<file path="src/rtl/fetch_sequencer.sv">
// rtl/fetch_sequencer.sv - PC owner and IDLE/RUN/STALL/HALT fetch sequencer for the instruction ROM
// Optional retired-instruction counter (retired_cnt) enabled by defining FETCH_CNT_EN.
module fetch_sequencer #(
   parameter logic [31:0] RESET_PC  = 32'h0000_0000,
   parameter int          MEM_WORDS = 65,
   parameter logic [5:0]  OP_BEQ    = 6'b110000,
   parameter logic [5:0]  OP_JUMP   = 6'b110010,
   parameter logic [5:0]  OP_HALT   = 6'b111111
) (
   input  logic        clk,
   input  logic        rst_n,
   input  logic        start,
   input  logic        restart,
   input  logic        stall,
   input  logic        br_eq,
   input  logic [31:0] instr_in,
   output logic [31:0] imem_addr,
   output logic [31:0] instr_out,
   output logic        instr_valid,
   output logic        running,
   output logic        halted,
`ifdef FETCH_CNT_EN
   output logic [31:0] retired_cnt,
`endif
   output logic        fault
);

   typedef enum logic [1:0] {S_IDLE, S_RUN, S_STALL, S_HALT} state_t;

   // 33-bit limit so a ROM spanning the whole 32-bit space cannot overflow the compare
   localparam logic [32:0] PC_LIMIT = 33'(MEM_WORDS) * 33'd4;

   state_t      state, state_nxt;
   logic [31:0] pc, pc_nxt, pc4, br_off;
   logic [5:0]  opcode;
   logic        fault_nxt, in_range;

   always_ff @(posedge clk or negedge rst_n) begin
      if (!rst_n) begin
         state <= S_IDLE;
         pc    <= RESET_PC;
         fault <= 1'b0;
      end else begin
         state <= state_nxt;
         pc    <= pc_nxt;
         fault <= fault_nxt;
      end
   end

   always_comb begin
      state_nxt   = state;
      pc_nxt      = pc;
      fault_nxt   = fault;
      instr_valid = 1'b0;
      opcode      = instr_in[31:26];
      pc4         = pc + 32'd4;
      br_off      = {{14{instr_in[15]}}, instr_in[15:0], 2'b00};
      in_range    = {1'b0, pc} < PC_LIMIT;
      if (restart) begin
         state_nxt = S_IDLE;
         pc_nxt    = RESET_PC;
         fault_nxt = 1'b0;
      end else begin
         case (state)
            S_IDLE:  if (start) state_nxt = S_RUN;
            S_RUN: begin
               if (stall) begin
                  state_nxt = S_STALL;
               end else if (!in_range) begin
                  fault_nxt = 1'b1;
                  state_nxt = S_HALT;
               end else begin
                  instr_valid = 1'b1;
                  // halt is retired but leaves PC pointing at itself
                  if (opcode == OP_HALT)
                     state_nxt = S_HALT;
                  else if (opcode == OP_BEQ)
                     pc_nxt = br_eq ? pc4 + br_off : pc4;
                  else if (opcode == OP_JUMP)
                     pc_nxt = {pc4[31:28], instr_in[25:0], 2'b00};
                  else
                     pc_nxt = pc4;
               end
            end
            S_STALL: if (!stall) state_nxt = S_RUN;
            S_HALT:  state_nxt = S_HALT;
            default: state_nxt = S_IDLE;
         endcase
      end
   end

   assign imem_addr = pc;
   assign instr_out = instr_in;
   assign running   = (state == S_RUN) || (state == S_STALL);
   assign halted    = (state == S_HALT);

`ifdef FETCH_CNT_EN
   always_ff @(posedge clk or negedge rst_n) begin
      if (!rst_n)
         retired_cnt <= 32'd0;
      else if (restart)
         retired_cnt <= 32'd0;
      else if (instr_valid)
         retired_cnt <= retired_cnt + 32'd1;
   end
`endif

endmodule

</file>
<file path="config.mk">
export PLATFORM = asap7
export DESIGN_NAME = fetch_sequencer
export DESIGN_NICKNAME = d
export VERILOG_FILES = /design/src/rtl/fetch_sequencer.sv
export SDC_FILE = /design/constraint.sdc
export NUM_CORES = 1
export LEC_CHECK = 0
export BUFFER_PORTS_ARGS = -buffer_cell BUFx4_ASAP7_75t_R
export CORE_MARGIN = 0.75
export CORE_UTILIZATION = 50
export CORNER = TC
export CTS_CLUSTER_DIAMETER = 5
export CTS_CLUSTER_SIZE = 28
export DETAILED_ROUTE_END_ITERATION = 8
export PLACE_DENSITY_LB_ADDON = 0.25
export SLEW_MARGIN = 20
export SYNTH_ARGS = -nofsm -noshare
export SYNTH_HDL_FRONTEND = slang
export SYNTH_SLANG_ARGS = --single-unit
</file>
<file path="constraint.sdc">
# times in ps, capacitances in fF
create_clock -name clk -period 1461 [get_ports clk]
set_clock_uncertainty 5 [all_clocks]
set_input_delay 438.3 -clock clk [delete_from_list [all_inputs] [get_ports clk]]
set_output_delay 438.3 -clock clk [all_outputs]
set_load 10 [all_outputs]
</file>
==> results.md, run 1 <==
- Result of the run: completed
- Rows: 46
- Ratio of total power to cell area: ~800 nW/um2
- Cell area after synthesis: between 80 and 90 um2
- DRT antenna net count: 0
- WP data arrival: roughly 580 ps
- Setup repair after global routing missed its margin: false
- DR vias/cell: about 8.4
- Number of post-CTS setup repair buffers: 0
- Top area cells in the synthesized netlist: DFFASRHQNx1_ASAP7_75t_R, XNOR2x2_ASAP7_75t_R, BUFx2_ASAP7_75t_R
- Register-to-Register Path Depth: 11
- Final Wtd Congestion: 0.5625
- Net count reported at finish: approximately 800
- Count of TritonRoute iterations in the first routing pass: 4
- Max-cap viol count: 0
- TritonCTS buffer count: 5
- Fin. max-slew vios: 0
- Hold violation count in the final report: 0
- Number of global-route vias before repair: approximately 6400
- Htree depth: 2
- Total of buffers placed on input and output ports: about 100
- DR vias: about 7100
- Number of different library cells in the post-synthesis netlist: 45
- Number of endpoints failing setup at the final stage: 0
- Yosys top cell area share: between 15 and 20%
- Number of instances in the synthesized netlist: 691
- Setup tns final: 0 ps
- GRT overflow: 0
- FF-to-FF End: imem_addr[19]
- Total Wirelength: about 2.1 mm
- Most frequent standard cell in the layout excluding fill and tap cells: BUFx4_ASAP7_75t_R
- Syn_area_per_cell: approximately 0.12 um2
- Library cell with the largest summed area after synthesis: DFFASRHQNx1_ASAP7_75t_R
- FF-to-FF Start: imem_addr[2]
- Critical path peak fanout: 4
- Clock tree from TritonCTS: done
- Most common flop cell mapped by yosys: DFFASRHQNx1_ASAP7_75t_R
- Largest net degree at the start of global routing: 34
- Violation count after the first detailed-routing iteration: 148
- Worst-case clock buffer depth: 2
- Synthesized flop and latch total: 33
- Maximum clock rate: a little under 1 GHz
- Leakage power of the design: between 0.08 and 0.09 uW
- Startpoint of the most critical hold path: fault
- DRC violation count after routing: 0
- Clock insertion delay at the later pin of the skew report: 58 ps
- Top library cells by usage in the layout, fill and taps aside: BUFx4_ASAP7_75t_R, INVx1_ASAP7_75t_R, AO21x1_ASAP7_75t_R, XNOR2x2_ASAP7_75t_R, NAND2x1_ASAP7_75t_R
- Category of the critical setup timing path: primary input to output pin
- Cells on Worst Hold Path: 1
- Type of element launching the critical path: primary input
- Fraction of layout instances using a drive strength above 1: 39.76%
- Die outline area: 202.6 um2
- Number of synthesis warnings: 1
- Register-to-register path setup slack: 824 ps
- Num ports: around 110
- Headroom to the max-slew limit: around 30%
- Placed wire-length estimate: about 1.6 mm
- Global routing usage summed across all routing layers: between 10% and 20%
- Min-Delay Endpoint: fault
- Width of the die: about 14 um
- Final cycle utilization of the critical path: between 60 and 70%
- Number of fill cells in the layout: 855
- Area growth from synthesis to final layout: 11.62%
- Data required time of the critical path: just over 1000 ps
- Nature of the critical path endpoint: output pin
- Peak supply drop: about 0.36 mV
- Class of the most critical hold timing path: flop to flop
- CTS clock-pin slew for the worst setup and hold paths: between 20 and 30 ps
- Pin slew with the least headroom to its limit: roughly 220 ps
- Area of the core: 157.6 um2
- Clock net sink count: 33
- Sequential fraction of the synthesis area: between 10% and 20%
- Number of instances resized during post-cts repair: 0
- CTS root buf: BUFx4_ASAP7_75t_R
- Final core area utilization: a little under three fifths
- Floorplan die height: between 10 and 15 um
- First-pass GRT wire length: around 3.3 mm
- Initial standard-cell utilization of the core: between 50 and 60%
- Async S/R FF share, synth: 100.0%
- Inserted Diodes: 0
- Average wire per standard cell: ~2.5 um
- Final min period: between 1000 and 1500 ps
- # hold bufs at CTS: 0
-- per-layer routing --
metal	wire (um)	global-route usage, %	up-vias
M7	0	0	-
M1	-	-	2568
M5	76	3.099	0
M6	0	0	0
M3	1047	27.00	564
M2	750	29.18	3943
M4	265	2.866	71
-- critical path, cell delays in order --
cell and delay, ps:
BUFx4_ASAP7_75t_R 25, NOR2x1_ASAP7_75t_R 13, AND2x2_ASAP7_75t_R 27, AND3x1_ASAP7_75t_R 33
BUFx4_ASAP7_75t_R 40
-- cell type report --
type / instances / area, um2 / area share, %
inverter: 59 / 2.581 / 2.852
clock inverter: 3 / 0.2624 / 0.2900
timing repair buffer: 103 / 10.51 / 11.62
tie: 35 / 1.531 / 1.692
multi-input combinational: 519 / 59.91 / 66.20
clock buffer: 5 / 0.5103 / 0.5639
tap: 92 / 2.683 / 2.964
sequential: 33 / 12.51 / 13.82
-- flip-flops by register name, indices dropped and copies added (netlist names) --
name / flops
fault: 1
imem_addr: 30
state: 2
-- report_power, final --
part	internal, uW	total, uW	leakage, uW	switching (uW)
Clock	7.26	19.0	0.000904	11.8
Combinational	15.1	37.5	0.0773	22.3
Sequential	15.5	16.8	0.00469	1.24
-- synthesized netlist by cell type, types with 22 or more instances --
library cell / instances
AO21x1_ASAP7_75t_R: 52
AND3x1_ASAP7_75t_R: 30
AND4x1_ASAP7_75t_R: 22
INVx1_ASAP7_75t_R: 59
DFFASRHQNx1_ASAP7_75t_R: 33
XNOR2x2_ASAP7_75t_R: 50
NOR2x1_ASAP7_75t_R: 24
BUFx2_ASAP7_75t_R: 71
OR3x1_ASAP7_75t_R: 37
OA211x2_ASAP7_75t_R: 22
OA21x2_ASAP7_75t_R: 23
NAND2x1_ASAP7_75t_R: 39
AND2x2_ASAP7_75t_R: 33
-- worst max-delay path by stage --
| stage | start | end | slack, ps |
|---|---|---|---|
| floorplan | restart | instr_valid | 467 |
| global placement | stall | instr_valid | 441 |
| detailed placement | stall | instr_valid | 440 |
| CTS | stall | instr_valid | 440 |
| global route | stall | instr_valid | 435 |
| finish | stall | instr_valid | 440 |
-- logic make-up after synthesis --
logic type	Yosys count	share of synthesized area (%)
and+or+nand+nor	245	28.52
AOI/OAI and AO/OA	207	32.22
buffers and inverters	137	10.57
xor gates and xnor gates	58	11.51
DFF	33	15.43
adders and majority gates	9	1.636
other	2	0.1079
-- through the flow --
stage                     hold WS (ps)  power [uW]  instance area, um2  worst slack, ps  cells
after floorplan                  51.31       46.94               82.52            467.5    724
after global placement           52.86       54.22               89.73            441.2    841
after detailed placement         53.57       54.56               89.73            440.5    841
after CTS                        52.71       73.21               90.50            440.0    849
after global routing             54.68       75.38               90.50            435.0    849
final                            52.49       73.32               90.50            439.8    849
Note: power is estimated with default switching activity, not from simulation.
==> inputs of run 2 (changes only) <==
==> constraint.sdc (replaced) <==
# times in ps, capacitances in fF
create_clock -name clk -period 880 [get_ports clk]
set_clock_uncertainty 5 [all_clocks]
set_input_delay 264 -clock clk [delete_from_list [all_inputs] [get_ports clk]]
set_output_delay 264 -clock clk [all_outputs]
set_load 10 [all_outputs]
==> results.md, run 2 (same netlist as run 1, synthesis figures left out) <==
- Total of buffers placed on input and output ports: roughly 100
- Result of the run: completed
- Area growth from synthesis to final layout: 12.01%
- Number of flip-flops under the largest register name: 30
- Htree depth: 2
- Setup tns final: 0 ps
- DR vias: about 7300
- Layout Cells excl Fill: 850
- Worst-case clock buffer depth: 2
- Hold violation count in the final report: 0
- Max-cap viol count: 0
- Number of post-CTS setup repair buffers: 0
- Area occupied by multi-input gates: between 50 and 60 um2
- Detailed-routing wirelength on M2: roughly 770 um
- Placed cells: around 840
- Average wire per standard cell: around 2.6 um
- CTS root buf: BUFx4_ASAP7_75t_R
- # hold bufs at CTS: 0
- Initial standard-cell utilization of the core: about half
- Routed M3 length: roughly 1.1 mm
- Inserted Diodes: 0
- Final core area utilization: 57.62%
- First-pass GRT wire length: 3.349 mm
- Class of the most critical hold timing path: flop to flop
- DR WL M4: just under 300 um
- Net count reported at finish: between 700 and 800
- Pin slew with the least headroom to its limit: ~200 ps
- Number of global-route vias before repair: 6526
- Area of the core: 157.6 um2
- Type of element launching the critical path: primary input
- Number of instances resized during post-cts repair: 0
- Post-route cell area: ~91 um2
- Post-placement cell area: between 80 and 90 um2
- Clock tree from TritonCTS: done
- Fin. max-slew vios: 0
- Largest net degree at the start of global routing: 34
- Leakage power of the design: between 0.08 and 0.09 uW
- Die outline area: 202.6 um2
- Maximum clock rate: approximately 1.5 GHz
- Number of endpoints failing setup at the final stage: 0
- WP data arrival: slightly above 400 ps
- Rows: 46
- Floorplan die height: about 14 um
- Num ports: between 100 and 150
- Slowest cell on the critical path: BUFx4_ASAP7_75t_R
- Ratio of total power to cell area: approximately 1400 nW/um2
- Peak supply drop: 0.5870 mV
- Nature of the critical path endpoint: output pin
- Final min period: 677.5 ps
- Final Wtd Congestion: ~0.58
- Slowest cell delay on critical path: around 42 ps
- DRC violation count after routing: 0
- Clock net sink count: 33
- Placed wire-length estimate: ~1.6 mm
- Most repeated library cell on the critical path: BUFx4_ASAP7_75t_R
- Critical path peak fanout: 4
- Width of the die: approximately 14 um
- GRT overflow: 0
- Count of TritonRoute iterations in the first routing pass: 4
- Final cycle utilization of the critical path: 76.99%
- Setup repair after global routing missed its margin: false
- DR vias/cell: 8.536
- Most frequent standard cell in the layout excluding fill and tap cells: BUFx4_ASAP7_75t_R
- Fraction of layout instances using a drive strength above 1: roughly two fifths
- Global routing usage summed across all routing layers: approximately an eighth
- Total Wirelength: about 2.2 mm
- Clock insertion delay at the later pin of the skew report: 59 ps
- Top library cells by usage in the layout, fill and taps aside: BUFx4_ASAP7_75t_R, INVx1_ASAP7_75t_R, AO21x1_ASAP7_75t_R, XNOR2x2_ASAP7_75t_R, NAND2x1_ASAP7_75t_R
- Headroom to the max-slew limit: around 36%
- Number of fill cells in the layout: just under 900
- TritonCTS buffer count: 5
- CTS clock-pin slew for the worst setup and hold paths: 24 ps
- DRT antenna net count: 0
- Category of the critical setup timing path: primary input to output pin
- Data required time of the critical path: 611 ps
- Violation count after the first detailed-routing iteration: roughly 210
- Cell-by-cell listing of the critical path: BUFx4, NOR2x1, AND2x2, AND3x1, BUFx4
- Sequential cell area: 12.51 um2
-- run 2: cell count changes in the layout (fill, tap and decap cells not counted) --
cell / previous run / this run
BUFx10_ASAP7_75t_R: 0 / 2
BUFx3_ASAP7_75t_R: 0 / 1
INVx3_ASAP7_75t_R: 1 / 0
INVx5_ASAP7_75t_R: 1 / 0
-- run 2: path summary, 6_finish.rpt --
| path | startpoint | end | slack (ps) | depth (start not counted) |
|---|---|---|---|---|
| max | stall | instr_valid | 203 | 5 |
| min | fault | fault | 53 | 1 |
| max reg2reg | imem_addr[2] | imem_addr[31] | 249 | 11 |
| min reg2reg | fault | fault | 53 | 1 |
| max in group asynchronous | rst_n | imem_addr[2] | 631 | 1 |
| min in group asynchronous | rst_n | imem_addr[15] | 211 | 1 |
-- run 2: critical path, delay by kind of cell --
kind / cells / cell delay [ps]
buffers and inverters: 2 / 66
and+or+nand+nor: 3 / 76
-- run 2: routing by layer --
metal | share of wire [%] | global-route usage [%] | vias to the layer above
M1 | - | - | 2570
M2 | 35 | 30.53 | 3932
M3 | 49 | 27.76 | 683
M4 | 13 | 3.528 | 71
M5 | 2.8 | 2.638 | 0
M6 | 0 | 0 | 0
M7 | 0 | 0 | -
-- run 2: layout make-up --
type / instances / area share (%)
Multi-Input combinational cell: 519 / 65.97
Sequential cell: 33 / 13.77
Timing Repair Buffer: 104 / 11.67
Tap cell: 92 / 2.954
Inverter: 59 / 2.842
Tie cell: 35 / 1.686
Clock buffer: 7 / 1.011
Clock inverter: 1 / 0.09632
-- run 2: stage by stage --
| step | total power (uW) | hold WS [ps] | setup slack, ps |
|---|---|---|---|
| global route | 134.1 | 55.98 | 198.9 |
| CTS | 129.9 | 53.41 | 203.3 |
| global placement | 90.30 | 52.58 | 172.0 |
| finish | 129.7 | 53.33 | 202.5 |
| detailed placement | 90.83 | 54.09 | 166.0 |
| floorplan | 77.88 | 51.31 | 225.4 |
-- run 2: power breakdown --
| group | total [uW] | switching (uW) | internal [uW] | leakage [uW] |
|---|---|---|---|---|
| Combinational | 62.7 | 37.4 | 25.2 | 0.0774 |
| Sequential | 27.8 | 2.05 | 25.8 | 0.00469 |
| Clock | 39.2 | 18.9 | 20.3 | 0.00131 |
==> inputs of run 3 (changes only) <==
==> constraint.sdc (replaced) <==
# times in ps, capacitances in fF
create_clock -name clk -period 588 [get_ports clk]
set_clock_uncertainty 5 [all_clocks]
set_input_delay 176.4 -clock clk [delete_from_list [all_inputs] [get_ports clk]]
set_output_delay 176.4 -clock clk [all_outputs]
set_load 10 [all_outputs]
==> results.md, run 3 (same netlist as run 1, synthesis figures left out) <==
- Cell family with the largest share of critical-path delay: simple AND/OR/NAND/NOR gates
- Number of endpoints failing setup at the final stage: 0
- FF-to-FF End: imem_addr[31]
- Number of flip-flops under the largest register name: 30
- DRT antenna net count: 0
- Routed M3 length: about 1.1 mm
- Inserted Diodes: 0
- Total of buffers placed on input and output ports: 103
- # hold bufs at CTS: 0
- Largest net degree at the start of global routing: 34
- Setup tns final: 0 ps
- Clock tree from TritonCTS: done
- Data required time of the critical path: between 600 and 700 ps
- Net count reported at finish: just over 800
- Critical path peak fanout: 9
- Num ports: approximately 110
- Die outline area: slightly above 200 um2
- Peak supply drop: ~1.2 mV
- Register-to-Register Path Depth: 11
- Post-placement cell area: between 90 and 100 um2
- Most frequent standard cell in the layout excluding fill and tap cells: BUFx4_ASAP7_75t_R
- Result of the run: completed
- Nature of the critical path endpoint: flop
- Number of global-route vias before repair: 6705
- Initial standard-cell utilization of the core: between 50% and 60%
- Post-Route Hold Slack: between 50 and 60 ps
- Clock insertion delay at the later pin of the skew report: approximately 59 ps
- Final worst slack: roughly 15 ps
- Hold violation count in the final report: 0
- CTS root buf: BUFx4_ASAP7_75t_R
- Maximum clock rate: roughly 1.7 GHz
- Post-route cell area: between 90 and 100 um2
- Rows: 46
- Total Wirelength: 2.248 mm
- DR WL M4: approximately 310 um
- Type of element launching the critical path: flop
- Worst-case clock buffer depth: 2
- Max-cap viol count: 0
- DRC violation count after routing: 0
- Top library cells by usage in the layout, fill and taps aside: BUFx4_ASAP7_75t_R, INVx1_ASAP7_75t_R, AO21x1_ASAP7_75t_R, XNOR2x2_ASAP7_75t_R, NAND2x1_ASAP7_75t_R
- Fraction of layout instances using a drive strength above 1: a little over two fifths
- Floorplan die height: between 10 and 15 um
- Number of instances resized during post-cts repair: 0
- Sequential cell area: 12.51 um2
- WP data arrival: approximately 620 ps
- Register-to-register path setup slack: about 15 ps
- Category of the critical setup timing path: flop to flop
- Detailed-routing wirelength on M2: roughly 740 um
- Setup repair after global routing missed its margin: false
- Leakage power of the design: ~0.089 uW
- Cells on Worst Hold Path: 1
- Htree depth: 2
- Slowest cell delay on critical path: just under 90 ps
- Fin. max-slew vios: 0
- Slowest cell on the critical path: DFFASRHQNx1_ASAP7_75t_R
- Final cycle utilization of the critical path: between 90% and 100%
- TritonCTS buffer count: 5
- Global routing usage summed across all routing layers: a little over an eighth
- Ratio of total power to cell area: 2040 nW/um2
- FF-to-FF Start: imem_addr[2]
- First-pass GRT wire length: 3.424 mm
- Count of TritonRoute iterations in the first routing pass: 6
- GRT overflow: 0
- Cell-by-cell listing of the critical path: OR4x1, OR4x1, OR4x1, NAND2x1, AND3x1, AND3x1, OA22x2, AND3x1, AO21x1, XNOR2x2, AO22x2
- Startpoint of the most critical hold path: fault
- Area occupied by multi-input gates: 59.91 um2
- Area growth from synthesis to final layout: 15.39%
- Placed wire-length estimate: between 1.5 and 2 mm
- Average wire per standard cell: about 2.5 um
- Number of fill cells in the layout: between 800 and 900
- Number of post-CTS setup repair buffers: 0
- Class of the most critical hold timing path: flop to flop
- Min-Delay Endpoint: fault
- DR vias/cell: between 8 and 9
- Width of the die: between 10 and 15 um
- DR vias: between 7000 and 8000
- Headroom to the max-slew limit: between 30% and 40%
- Violation count after the first detailed-routing iteration: approximately 140
- Pin slew with the least headroom to its limit: between 150 and 200 ps
- Final min period: about 570 ps
- CTS clock-pin slew for the worst setup and hold paths: approximately 25 ps
- Post-Place Setup Slack: -11.04 ps
- Buffers & Inverters on Critical Path: 0
- Clock net sink count: 33
- Final Wtd Congestion: about 0.6
- Area of the core: roughly 160 um2
[run 3: cell count changes in the layout (fill, tap and decap cells not counted), sizes merged]
cell / change
INV: +1
BUF: +32
[run 3: worst reg2reg max path: cells and delay by family (launching register included)]
kind            cells  stage delay (ps)
xor+xnor            1               37
flops               1               89
simple gates        7              369
compound gates      3               70
[run 3: metal layers]
layer  global-route usage [%]  share of wire (%)  vias to the layer above
M7                          0                  0                        -
M6                          0              0.044                        0
M5                      2.785                2.9                        4
M4                      3.648                 14                       78
M3                      29.41                 50                      671
M2                      30.06                 33                     3917
M1                          -                  -                     2635
[run 3: stage by stage]
stage / total power, uW / util (%) / instances
floorplan: 116.5 / - / 724
CTS: 190.1 / 59.36 / 883
finish: 190.8 / 59.36 / 883
global route: 196.0 / 59.36 / 883
global placement: 138.2 / 58.82 / 875
detailed placement: 139.2 / 58.82 / 875
[run 3: how the worst max path moves through the flow]
stage | from | endpoint | cells after the start
global placement | instr_in[1] | imem_addr[20] | 15
CTS | imem_addr[2] | imem_addr[31] | 11
detailed placement | instr_in[1] | imem_addr[20] | 15
global route | imem_addr[2] | imem_addr[31] | 11
floorplan | instr_in[0] | imem_addr[19] | 13
finish | imem_addr[2] | imem_addr[31] | 11
[run 3: power by group]
| group | internal [uW] | switching (uW) |
|---|---|---|
| logic | 40.2 | 57.6 |
| registers | 38.6 | 2.25 |
| clock network | 23.9 | 28.3 |
[run 3: layout make-up]
type / count / area share, %
clock inverters: 2 / 0.1558
multi-input cells: 519 / 64.03
well taps: 92 / 2.867
flip-flops and latches: 33 / 13.37
repair buffers: 137 / 14.41
tie cells: 35 / 1.636
inverters: 59 / 2.758
clock buffers: 6 / 0.7636
